## config.mk

```make
export PLATFORM = ihp-sg13g2
export DESIGN_NAME = serial_fa_accum
export DESIGN_NICKNAME = d
export VERILOG_FILES = /design/src/rtl/neuron_pkg.sv /design/src/rtl/fa_cell.sv /design/src/rtl/serial_fa_accum.sv
export SDC_FILE = /design/constraint.sdc
export NUM_CORES = 1
export LEC_CHECK = 0
export BUFFER_PORTS_ARGS = -buffer_cell sg13g2_buf_2
export CAP_MARGIN = 20
export CORE_UTILIZATION = 27
export DETAILED_ROUTE_END_ITERATION = 10
export PLACE_DENSITY_LB_ADDON = 0.12
export SLEW_MARGIN = 40
export SYNTH_ARGS = -nofsm -noshare
export SYNTH_HDL_FRONTEND = slang
export SYNTH_SLANG_ARGS = --single-unit
```

## constraint.sdc

```tcl
create_clock -name clk -period 2.2 [get_ports clk]
set_input_delay 0.66 -clock clk [delete_from_list [all_inputs] [get_ports clk]]
set_output_delay 0.66 -clock clk [all_outputs]
set_load 0.01 [all_outputs]
```

## src/rtl/neuron_pkg.sv

```systemverilog
// Shared types for the bit-serial neuron datapath: operation modes and FSM states.
package neuron_pkg;

  typedef enum logic [1:0] {
    MODE_ADD = 2'b00,
    MODE_SUB = 2'b01,
    MODE_ACC = 2'b10,
    MODE_CLR = 2'b11
  } fa_mode_e;

  typedef enum logic [1:0] {
    ST_IDLE  = 2'b00,
    ST_SHIFT = 2'b01,
    ST_DONE  = 2'b10
  } fa_state_e;

endpackage

```

## src/rtl/fa_cell.sv

```systemverilog
// Single-bit combinational full adder; the only arithmetic element of the serial datapath.
module fa_cell (
  input  logic a_i,
  input  logic b_i,
  input  logic ci_i,
  output logic s_o,
  output logic co_o
);

  assign s_o  = a_i ^ b_i ^ ci_i;
  assign co_o = (a_i & b_i) | (ci_i & (a_i ^ b_i));

endmodule

```

## src/rtl/serial_fa_accum.sv

```systemverilog
// Bit-serial add/subtract/accumulate unit, LSB first over W cycles, with a membrane accumulator.
// Handshake: a transfer happens on a rising edge where valid && ready; in_ready is high only in
// IDLE, out_valid only in DONE, and sum/cout hold steady until the output transfer completes.
module serial_fa_accum
  import neuron_pkg::*;
#(
  parameter int W   = 8,
  parameter bit SAT = 1'b1
) (
  input  logic         clk,
  input  logic         rst,
  input  logic         in_valid,
  output logic         in_ready,
  input  logic [1:0]   mode,
  input  logic [W-1:0] a,
  input  logic [W-1:0] b,
  output logic         out_valid,
  input  logic         out_ready,
  output logic [W-1:0] sum,
  output logic         cout,
  output logic [W-1:0] acc
);

  localparam int CW = $clog2(W);
  localparam logic [CW-1:0] LAST = CW'(W - 1);

  fa_state_e      state_q, state_d;
  fa_mode_e       mode_q, mode_d;
  fa_mode_e       mode_in;
  logic [CW-1:0]  cnt_q, cnt_d;
  logic [W-1:0]   opa_q, opa_d;
  logic [W-1:0]   opb_q, opb_d;
  logic [W-1:0]   res_q, res_d;
  logic           carry_q, carry_d;
  logic [W-1:0]   sum_q, sum_d;
  logic           cout_q, cout_d;
  logic [W-1:0]   acc_q, acc_d;
  logic           fa_s, fa_c;
  logic [W-1:0]   final_w;

  fa_cell u_fa (
    .a_i  (opa_q[0]),
    .b_i  (opb_q[0]),
    .ci_i (carry_q),
    .s_o  (fa_s),
    .co_o (fa_c)
  );

  assign mode_in = fa_mode_e'(mode);
  // Result word as it stands once the current bit has been shifted in at the MSB.
  assign final_w = {fa_s, res_q[W-1:1]};

  always_comb begin
    state_d = state_q;
    mode_d  = mode_q;
    cnt_d   = cnt_q;
    opa_d   = opa_q;
    opb_d   = opb_q;
    res_d   = res_q;
    carry_d = carry_q;
    sum_d   = sum_q;
    cout_d  = cout_q;
    acc_d   = acc_q;
    unique case (state_q)
      ST_IDLE: begin
        if (in_valid) begin
          if (mode_in == MODE_CLR) begin
            acc_d   = '0;
            sum_d   = '0;
            cout_d  = 1'b0;
            state_d = ST_DONE;
          end else begin
            mode_d = mode_in;
            opa_d  = a;
            unique case (mode_in)
              MODE_ADD: opb_d = b;
              MODE_SUB: opb_d = ~b;
              default:  opb_d = acc_q;
            endcase
            // Subtraction is a + ~b + 1: the +1 enters through the initial carry.
            carry_d = (mode_in == MODE_SUB);
            cnt_d   = '0;
            state_d = ST_SHIFT;
          end
        end
      end
      ST_SHIFT: begin
        opa_d   = {1'b0, opa_q[W-1:1]};
        opb_d   = {1'b0, opb_q[W-1:1]};
        res_d   = final_w;
        carry_d = fa_c;
        cnt_d   = cnt_q + CW'(1);
        if (cnt_q == LAST) begin
          cnt_d   = '0;
          state_d = ST_DONE;
          sum_d   = final_w;
          cout_d  = fa_c;
          if (mode_q == MODE_ACC) begin
            if (SAT && fa_c) begin
              acc_d = '1;
              sum_d = '1;
            end else begin
              acc_d = final_w;
            end
          end
        end
      end
      ST_DONE: begin
        if (out_ready) state_d = ST_IDLE;
      end
      default: state_d = ST_IDLE;
    endcase
  end

  always_ff @(posedge clk or posedge rst) begin
    if (rst) begin
      state_q <= ST_IDLE;
      mode_q  <= MODE_ADD;
      cnt_q   <= '0;
      opa_q   <= '0;
      opb_q   <= '0;
      res_q   <= '0;
      carry_q <= 1'b0;
      sum_q   <= '0;
      cout_q  <= 1'b0;
      acc_q   <= '0;
    end else begin
      state_q <= state_d;
      mode_q  <= mode_d;
      cnt_q   <= cnt_d;
      opa_q   <= opa_d;
      opb_q   <= opb_d;
      res_q   <= res_d;
      carry_q <= carry_d;
      sum_q   <= sum_d;
      cout_q  <= cout_d;
      acc_q   <= acc_d;
    end
  end

  assign in_ready  = (state_q == ST_IDLE);
  assign out_valid = (state_q == ST_DONE);
  assign sum       = sum_q;
  assign cout      = cout_q;
  assign acc       = acc_q;

endmodule

```

==> qor.txt, run 1 <==
worst endpoint required time - 1.54 ns
Ant. Diodes - 0
worst slew pin tran - 0.440 ns
CP cell instances - nor2b_1, buf_2
worst vdd ir - 8.22 mV
commonest non-fill, non-tap cells in the layout - dfrbpq_1 (48), buf_2 (41), o21ai_1 (34)
cts repair resizes - 0
CP peak stage delay - 0.32 ns
worst-path maximum fanout - 8
Avg WL per Cell - 29.1 um
Core ar. - 15200 um^2
Post-Syn Nets - 261
worst-skew pair later-pin latency - 0.24 ns
Tightest Hold Check Type - reg2reg
Synth-to-Final Area Change - 12.2%
Vias - 1806
Max Freq - 678 MHz
worst path buffer plus inverter count - 1
switching power total - 0.810 mW
P_leak - 666 nW
first-pass GRT wire length - 13500 um
CTS tree - done
Sw Ratio - 26.2%
DP HPWL - 6770 um
outcome - complete, no violations
Vias/cell - 6.06
WP depth - 2
critical path type - reg2out
Tap Cells - 0
Fillers - 1014
crit path DAT - 0.82 ns
ys flop type - dfrbpq_1
total CTS buffers - 9
DR iter-0 viols - 82
Syn. warnings - 1
Util after Layout - 31.6%
# Post-CTS Setup Buffers - 0
final setup fails - 0
initial antenna violation count - 0
gr usage total - 4.79%
Clock Power Share - 11.1%
unrepaired setup endpoints after global routing - no
antenna-violating nets left - 0
syn_area_per_cell - 17.9 um^2
worst reg2reg path depth - 5
Die Wd - 161 um
H-Tree Depth - 3
CTS Sinks - 48
drt total wl - 8680 um
layout net count - 322
Cell variety after synth - 25
critical path endpoint category - output pin
number of port buffers - 40
Setup TNS - 0 ns
Seq pwr share - 60.9%
largest net degree at the start of global routing - 9
minimum clock period - 1.48 ns
post-synthesis sequential area ratio - 55.0%
internal power - 2.28 mW
Max Clock Skew - 0.00591 ns
GPL Wtd Cong - 0.478
Root Driver - buf_4
remaining routing DRC violations - 0
die height - 161 um
FP Rows - 32
CP startpoint kind - flop
Die Area - 25900 um^2
commonest non-fill, non-tap cell in the layout - dfrbpq_1
max-fanout violation count - 0
period utilization - 67.1%
share of layout cells above drive strength 1 - 18.8%
fin. max-slew vios - 0
grt total ovfl - 0
Cell Area, Synth - 4270 um^2
PD cells - 644 nW/um^2
area occupied by multi-input gates - 1670 um^2
crit-path leading delay family - flip-flops
final hold vios - 0
total iterations of the first detailed-routing run - 4
CTS Buffer Depth - 2
slowest stage cell on the critical path - dfrbpq_1
part of the power in combinational logic - 28.0%
Register Area - 2350 um^2
Yosys reg bits - 48
vias in the first global route - 1920
Pwr Total - 3.09 mW
Rel. slew slack - 82.5%
clock slew at reported path FFs - 0.05 ns
I/O pin total - 41
Hold Path Cell Cnt - 2
maxcap violations - 0
Mapped Cells - 239
number of buffers inserted by hold repair at cts - 0
Starting Density - 28.2%
-- cell type report --
type                    count  share of cell area (%)
clock buffers               9                    2.72
multi-input cells         157                    34.7
repair buffers             64                    11.2
flip-flops and latches     48                    49.0
inverters                  20                    2.27
-- power by group through the flow --
stage	combinational [mW]	sequential [mW]	clock, mW
final	0.863	1.88	0.343
after global routing	0.975	1.92	0.387
after CTS	0.883	1.89	0.354
after detailed placement	0.875	1.91	0
after global placement	0.883	1.90	0
after floorplan	0.606	1.87	0
-- stage by stage --
step | cells | area [um^2] | hold WS (ns) | worst slack, ns
after global placement | 289 | 4660 | 0.279 | 0.556
after global routing | 298 | 4800 | 0.309 | 0.614
final | 298 | 4800 | 0.289 | 0.725
after detailed placement | 289 | 4660 | 0.281 | 0.591
after CTS | 298 | 4800 | 0.293 | 0.694
after floorplan | 239 | 4270 | 0.262 | 0.493
-- kinds of logic (layout without fill, tap and decap cells) --
logic type,Yosys count,in the layout,share of synthesized area (%)
AO/OA/AOI/OAI,69,69,16.3
flip-flops,48,48,55.0
XOR/XNOR,10,10,3.40
AND/OR/NAND/NOR,62,62,12.4
multiplexers,16,16,6.80
buffers and inverters,34,93,5.99
-- cells in the mapped netlist, types with 2 or more instances --
cell      number  share of area (%)
nand3_1        7                1.5
o21ai_1       34                7.2
dfrbpq_1      48                 55
and3_1         2               0.59
nor2_2         5                1.3
inv_1         20                2.5
buf_2          8                1.7
buf_1          3               0.51
nand4_1        2               0.51
a21oi_1        5                1.1
nand2b_1       8                1.7
a21o_1         8                2.4
nor2_1         3               0.51
nand2_1       29                4.9
nor2b_1        3               0.64
buf_4          2               0.68
a22oi_1       21                5.3
mux2_1        16                6.8
xor2_1         7                2.4
xnor2_1        3                1.0
-- routing by layer --
layer,GRT usage (%),vias up,wire [um]
Metal5,0,-,12
Metal4,0,3,24
Metal3,7.53,10,3840
Metal2,12.2,811,4800
Metal1,-,982,-
-- state kept, by name, summed over array words and instances, names as in the netlist --
register,count
state_q,2
cout,1
sum,8
opb_q,8
acc,8
carry_q,1
cnt_q,3
opa_q,8
mode_q,2
res_q,7
-- tightest hold or removal path: cells and delay by family (launching register included) --
family	cells	cell delay [ns]
AOI/OAI and AO/OA	1	0.04
DFF	1	0.18
and+or+nand+nor	1	0.04
-- worst paths after layout --
kind / slack [ns] / endpoint / start
max: 0.72 / out_valid / state_q[1]
max reg2reg: 0.84 / opa_q[1] / state_q[1]
min: 0.29 / opa_q[7] / opa_q[7]
min reg2reg: 0.29 / opa_q[7] / opa_q[7]
min in group asynchronous: 0.88 / acc[6] / rst
max in group asynchronous: 0.96 / opb_q[7] / rst
Note: power is estimated with default switching activity, not from simulation.
==> run 2, diff against run 1 <==
==> constraint.sdc (replaced) <==
create_clock -name clk -period 1.4 [get_ports clk]
set_input_delay 0.42 -clock clk [delete_from_list [all_inputs] [get_ports clk]]
set_output_delay 0.42 -clock clk [all_outputs]
set_load 0.01 [all_outputs]
==> run 2 against run 1 <==
  * Non-clock buffer count grew 2
  * Combinational power increased by 62%
  * Worst setup slack lost 0.54 ns
  * Final cell count rose by 0.67%
  * Clock power up 53%
  * First-iteration DRC count grew 1.2%
  * Clock skew barely moved
  * Design area up 0.98%
  * Clock-buffer cell count stayed put
  * Routed wire length fell by 0.83%
==> qor.txt, run 2 (synthesis results as in run 1) <==
P_leak - 662 nW
Setup TNS - 0 ns
Max Clock Skew - 0.00591 ns
GR peak layer - Metal2
commonest non-fill, non-tap cell in the layout - buf_2
H-Tree Depth - 3
Post-Place Cell Area - 4710 um^2
number of port buffers - 40
worst endpoint required time - 0.98 ns
layout net count - 324
max-fanout violation count - 0
I/O pin total - 41
# Post-CTS Setup Buffers - 0
clock slew at reported path FFs - 0.05 ns
GR Util Metal2 - 11.7%
minimum clock period - 1.21 ns
internal power - 3.60 mW
CP startpoint kind - flop
Tap Cells - 0
part of the power in combinational logic - 28.6%
Sw Ratio - 26.1%
Tightest Hold Check Type - reg2reg
Finished Cell Area - 4840 um^2
number of buffers inserted by hold repair at cts - 0
unrepaired setup endpoints after global routing - no
Core ar. - 15200 um^2
Rel. slew slack - 90.8%
final setup fails - 0
Starting Density - 28.2%
CTS tree - done
total CTS buffers - 9
worst slew pin tran - 0.230 ns
fin. max-slew vios - 0
largest net degree at the start of global routing - 9
worst vdd ir - 8.81 mV
outcome - complete, no violations
first-pass GRT wire length - 13700 um
gr usage total - 4.78%
Seq pwr share - 60.6%
DP HPWL - 6680 um
DR iter-0 viols - 83
share of layout cells above drive strength 1 - 22.0%
worst-path maximum fanout - 8
Pwr Total - 4.87 mW
worst-skew pair later-pin latency - 0.23 ns
Root Driver - buf_4
FP Rows - 32
vias in the first global route - 2115
Ant. Diodes - 0
maxcap violations - 0
GPL Wtd Cong - 0.475
Synth-to-Final Area Change - 13.3%
Max Freq - 824 MHz
Vias - 1874
critical path type - reg2out
die height - 161 um
initial antenna violation count - 0
Avg WL per Cell - 28.7 um
cts repair resizes - 0
PD cells - 1010 nW/um^2
Vias/cell - 6.25
CTS Sinks - 48
grt total ovfl - 0
antenna-violating nets left - 0
Metal4 usage - 0%
Clock Power Share - 10.8%
Util after Layout - 32.0%
total iterations of the first detailed-routing run - 4
drt total wl - 8610 um
commonest non-fill, non-tap cells in the layout - buf_2 (49), dfrbpq_1 (48), o21ai_1 (34)
Die Wd - 161 um
CTS Buffer Depth - 2
period utilization - 86.7%
remaining routing DRC violations - 0
global-route track usage on Metal3 - 7.88%
Die Area - 25900 um^2
switching power total - 1.27 mW
final hold vios - 0
crit path DAT - 0.79 ns
critical path endpoint category - output pin
run 2: routing by layer:
layer	vias up	wire length, um	part of all wire (%)
Metal5	-	0	0
Metal4	0	4	0.046
Metal3	2	4070	47
Metal2	883	4530	53
Metal1	989	-	-
run 2: worst paths after layout:
path / startpoint / to / slack (ns) / cells after the start
hold / removal: opa_q[7] / opa_q[7] / 0.29 / 2
setup reg to reg: state_q[0] / acc[1] / 0.20 / 5
setup / recovery: state_q[1] / out_valid / 0.19 / 2
min in group asynchronous: rst / opb_q[4] / 0.47 / 2
max in group asynchronous: rst / acc[5] / 0.63 / 4
hold reg to reg: opa_q[7] / opa_q[7] / 0.29 / 2
run 2: layout make-up:
type	count	area [um^2]
clock buffers	9	131
fillers	1029	10300
inverters	20	111
multi-input cells	157	1670
flip-flops and latches	48	2350
repair buffers	66	584
run 2: metrics by stage:
step	worst slack, ns	instances	hold slack (ns)
2_1_floorplan	0.261	239	0.262
5_1_grt	0.0754	300	0.314
3_5_place_dp	0.156	291	0.280
4_1_cts	0.155	300	0.293
6_report	0.186	300	0.288
3_3_place_gp	0.158	291	0.278
run 2: worst max-delay path, stage by stage, from the launching register on:
cell      delay, ns
dfrbpq_1       0.29
nor2b_1        0.17
buf_2          0.11
run 2: power groups by stage:
stage	combinational (mW)	sequential [mW]	clock [mW]
CTS	1.42	2.96	0.549
floorplan	0.952	2.93	0
global route	1.58	3.02	0.605
finish	1.40	2.95	0.525
detailed placement	1.41	2.98	0
global placement	1.41	2.99	0
==> run 3, diff against run 2 <==
--- a/config.mk
+++ b/config.mk
@@ -7,6 +7,8 @@
 export LEC_CHECK = 0
 export BUFFER_PORTS_ARGS = -buffer_cell sg13g2_buf_2
 export CAP_MARGIN = 20
+export CELL_PAD_IN_SITES_DETAIL_PLACEMENT = 0
+export CELL_PAD_IN_SITES_GLOBAL_PLACEMENT = 2
 export CORE_UTILIZATION = 27
 export DETAILED_ROUTE_END_ITERATION = 10
 export PLACE_DENSITY_LB_ADDON = 0.12
==> run 3 against run 2 <==
  * Clock skew is 0.00073 ns lower
  * Sequential power hardly changed
  * Routed wire length is 3.2% higher
  * Global-route usage is 0.099 points higher
  * Worst setup slack better by 0.0091 ns
  * Critical path depth stayed put
  * Sequential share of layout area is 0.24 points lower
  * Fmax is 0.76% higher
  * Register-to-register slack better by 0.02 ns
  * Die area stayed put
  * Clock-buffer cell count stayed put
  * Worst hold slack better by 0.0029 ns
  * Critical endpoint unchanged
  * Largest cell class unchanged
  * Highest routed layer unchanged
==> qor.txt, run 3 (synthesis results as in run 1) <==
total iterations of the first detailed-routing run - 4
R2R Path End - opb_q[3]
DP HPWL - 6900 um
Fillers - 1038
# Post-CTS Setup Buffers - 0
dpl ws - 0.0537 ns
P_leak - 658 nW
antenna-violating nets left - 0
maxcap violations - 0
cts repair resizes - 0
CTS Sinks - 48
Starting Density - 28.2%
Max Freq - 830 MHz
clock slew at reported path FFs - 0.05 ns
gr usage total - 4.88%
I/O pin total - 41
worst-skew pair later-pin latency - 0.23 ns
FF-to-FF Start - state_q[1]
FP Rows - 32
number of buffers inserted by hold repair at cts - 0
outcome - complete, no violations
unrepaired setup endpoints after global routing - no
area occupied by multi-input gates - 1670 um^2
H-Tree Depth - 3
Avg WL per Cell - 29.3 um
share of layout cells above drive strength 1 - 21.1%
Final Worst Setup Slack - 0.196 ns
initial antenna violation count - 0
Tap Cells - 0
final setup fails - 0
worst vdd ir - 8.52 mV
commonest non-fill, non-tap cells in the layout - dfrbpq_1 (48), buf_2 (46), o21ai_1 (34)
Root Driver - buf_4
critical path endpoint category - output pin
Tightest Hold Check Type - reg2reg
Worst R2R Setup Slack - 0.22 ns
CP startpoint kind - flop
first-pass GRT wire length - 14000 um
max-fanout violation count - 0
final hold vios - 0
Synth-to-Final Area Change - 13.9%
fin. max-slew vios - 0
number of port buffers - 40
Vias/cell - 6.16
hold slack - 0.291 ns
Ant. Diodes - 0
minimum clock period - 1.20 ns
worst endpoint required time - 0.98 ns
Util after Layout - 32.1%
Setup TNS - 0 ns
vias in the first global route - 2096
Register Area - 2350 um^2
commonest non-fill, non-tap cell in the layout - dfrbpq_1
CTS tree - done
GPL Wtd Cong - 0.537
drt total wl - 8890 um
total CTS buffers - 9
PD cells - 1010 nW/um^2
largest net degree at the start of global routing - 9
Metal2 WL - 4360 um
Metal3 wire len - 4490 um
worst reg2reg path depth - 5
crit path DAT - 0.78 ns
Finished Layout Cells - 303
critical path type - reg2out
Die Wd - 161 um
period utilization - 86.0%
Post-Place Cells - 294
Metal4 wire len - 35 um
CTS Buffer Depth - 2
die height - 161 um
worst-path maximum fanout - 8
uppermost layer routed - Metal4
worst setup path start - state_q[1]
worst slew pin tran - 0.289 ns
Core ar. - 15200 um^2
Vias - 1865
grt total ovfl - 0
layout net count - 327
DR iter-0 viols - 66
Die Area - 25900 um^2
Rel. slew slack - 88.5%
Max Clock Skew - 0.00517 ns
remaining routing DRC violations - 0
Critical Path End - out_valid
==> run 3: through the flow <==
step / instance area, um^2 / total power [mW]
after floorplan: 4270 / 3.89
after detailed placement: 4740 / 4.44
after CTS: 4870 / 5.00
final: 4870 / 4.93
after global routing: 4870 / 5.26
after global placement: 4740 / 4.45
==> run 3: critical path, cell delays in order (launching register included) <==
cell      delay (ns)
dfrbpq_1        0.31
nor2b_1         0.15
buf_2           0.10
==> run 3: worst min path at each step <==
| stage | from | to | slack, ns | cells after the start |
|---|---|---|---|---|
| after floorplan | opa_q[7] | opa_q[7] | 0.26 | 2 |
| after global placement | opb_q[7] | opb_q[7] | 0.28 | 2 |
| after detailed placement | opb_q[7] | opb_q[7] | 0.28 | 2 |
| after CTS | opb_q[7] | opb_q[7] | 0.29 | 2 |
| after global routing | opb_q[7] | opb_q[7] | 0.31 | 2 |
| final | opb_q[7] | opb_q[7] | 0.29 | 2 |
==> run 3: report_power, final <==
part | internal (mW) | switching [mW]
clock | 0.237 | 0.305
combinational | 0.706 | 0.726
sequential | 2.68 | 0.277
==> run 3: layer usage <==
metal	GRT usage [%]	vias to the layer above
Metal3	8.85	11
Metal5	0	-
Metal1	-	992
Metal2	10.8	862
Metal4	0	0
==> run 3: area by class of cell <==
| class | instances | share of cell area [%] |
|---|---|---|
| timing repair buffer | 69 | 12.5 |
| clock buffer | 9 | 2.68 |
| multi-input combinational | 157 | 34.2 |
| inverter | 20 | 2.27 |
| sequential | 48 | 48.3 |
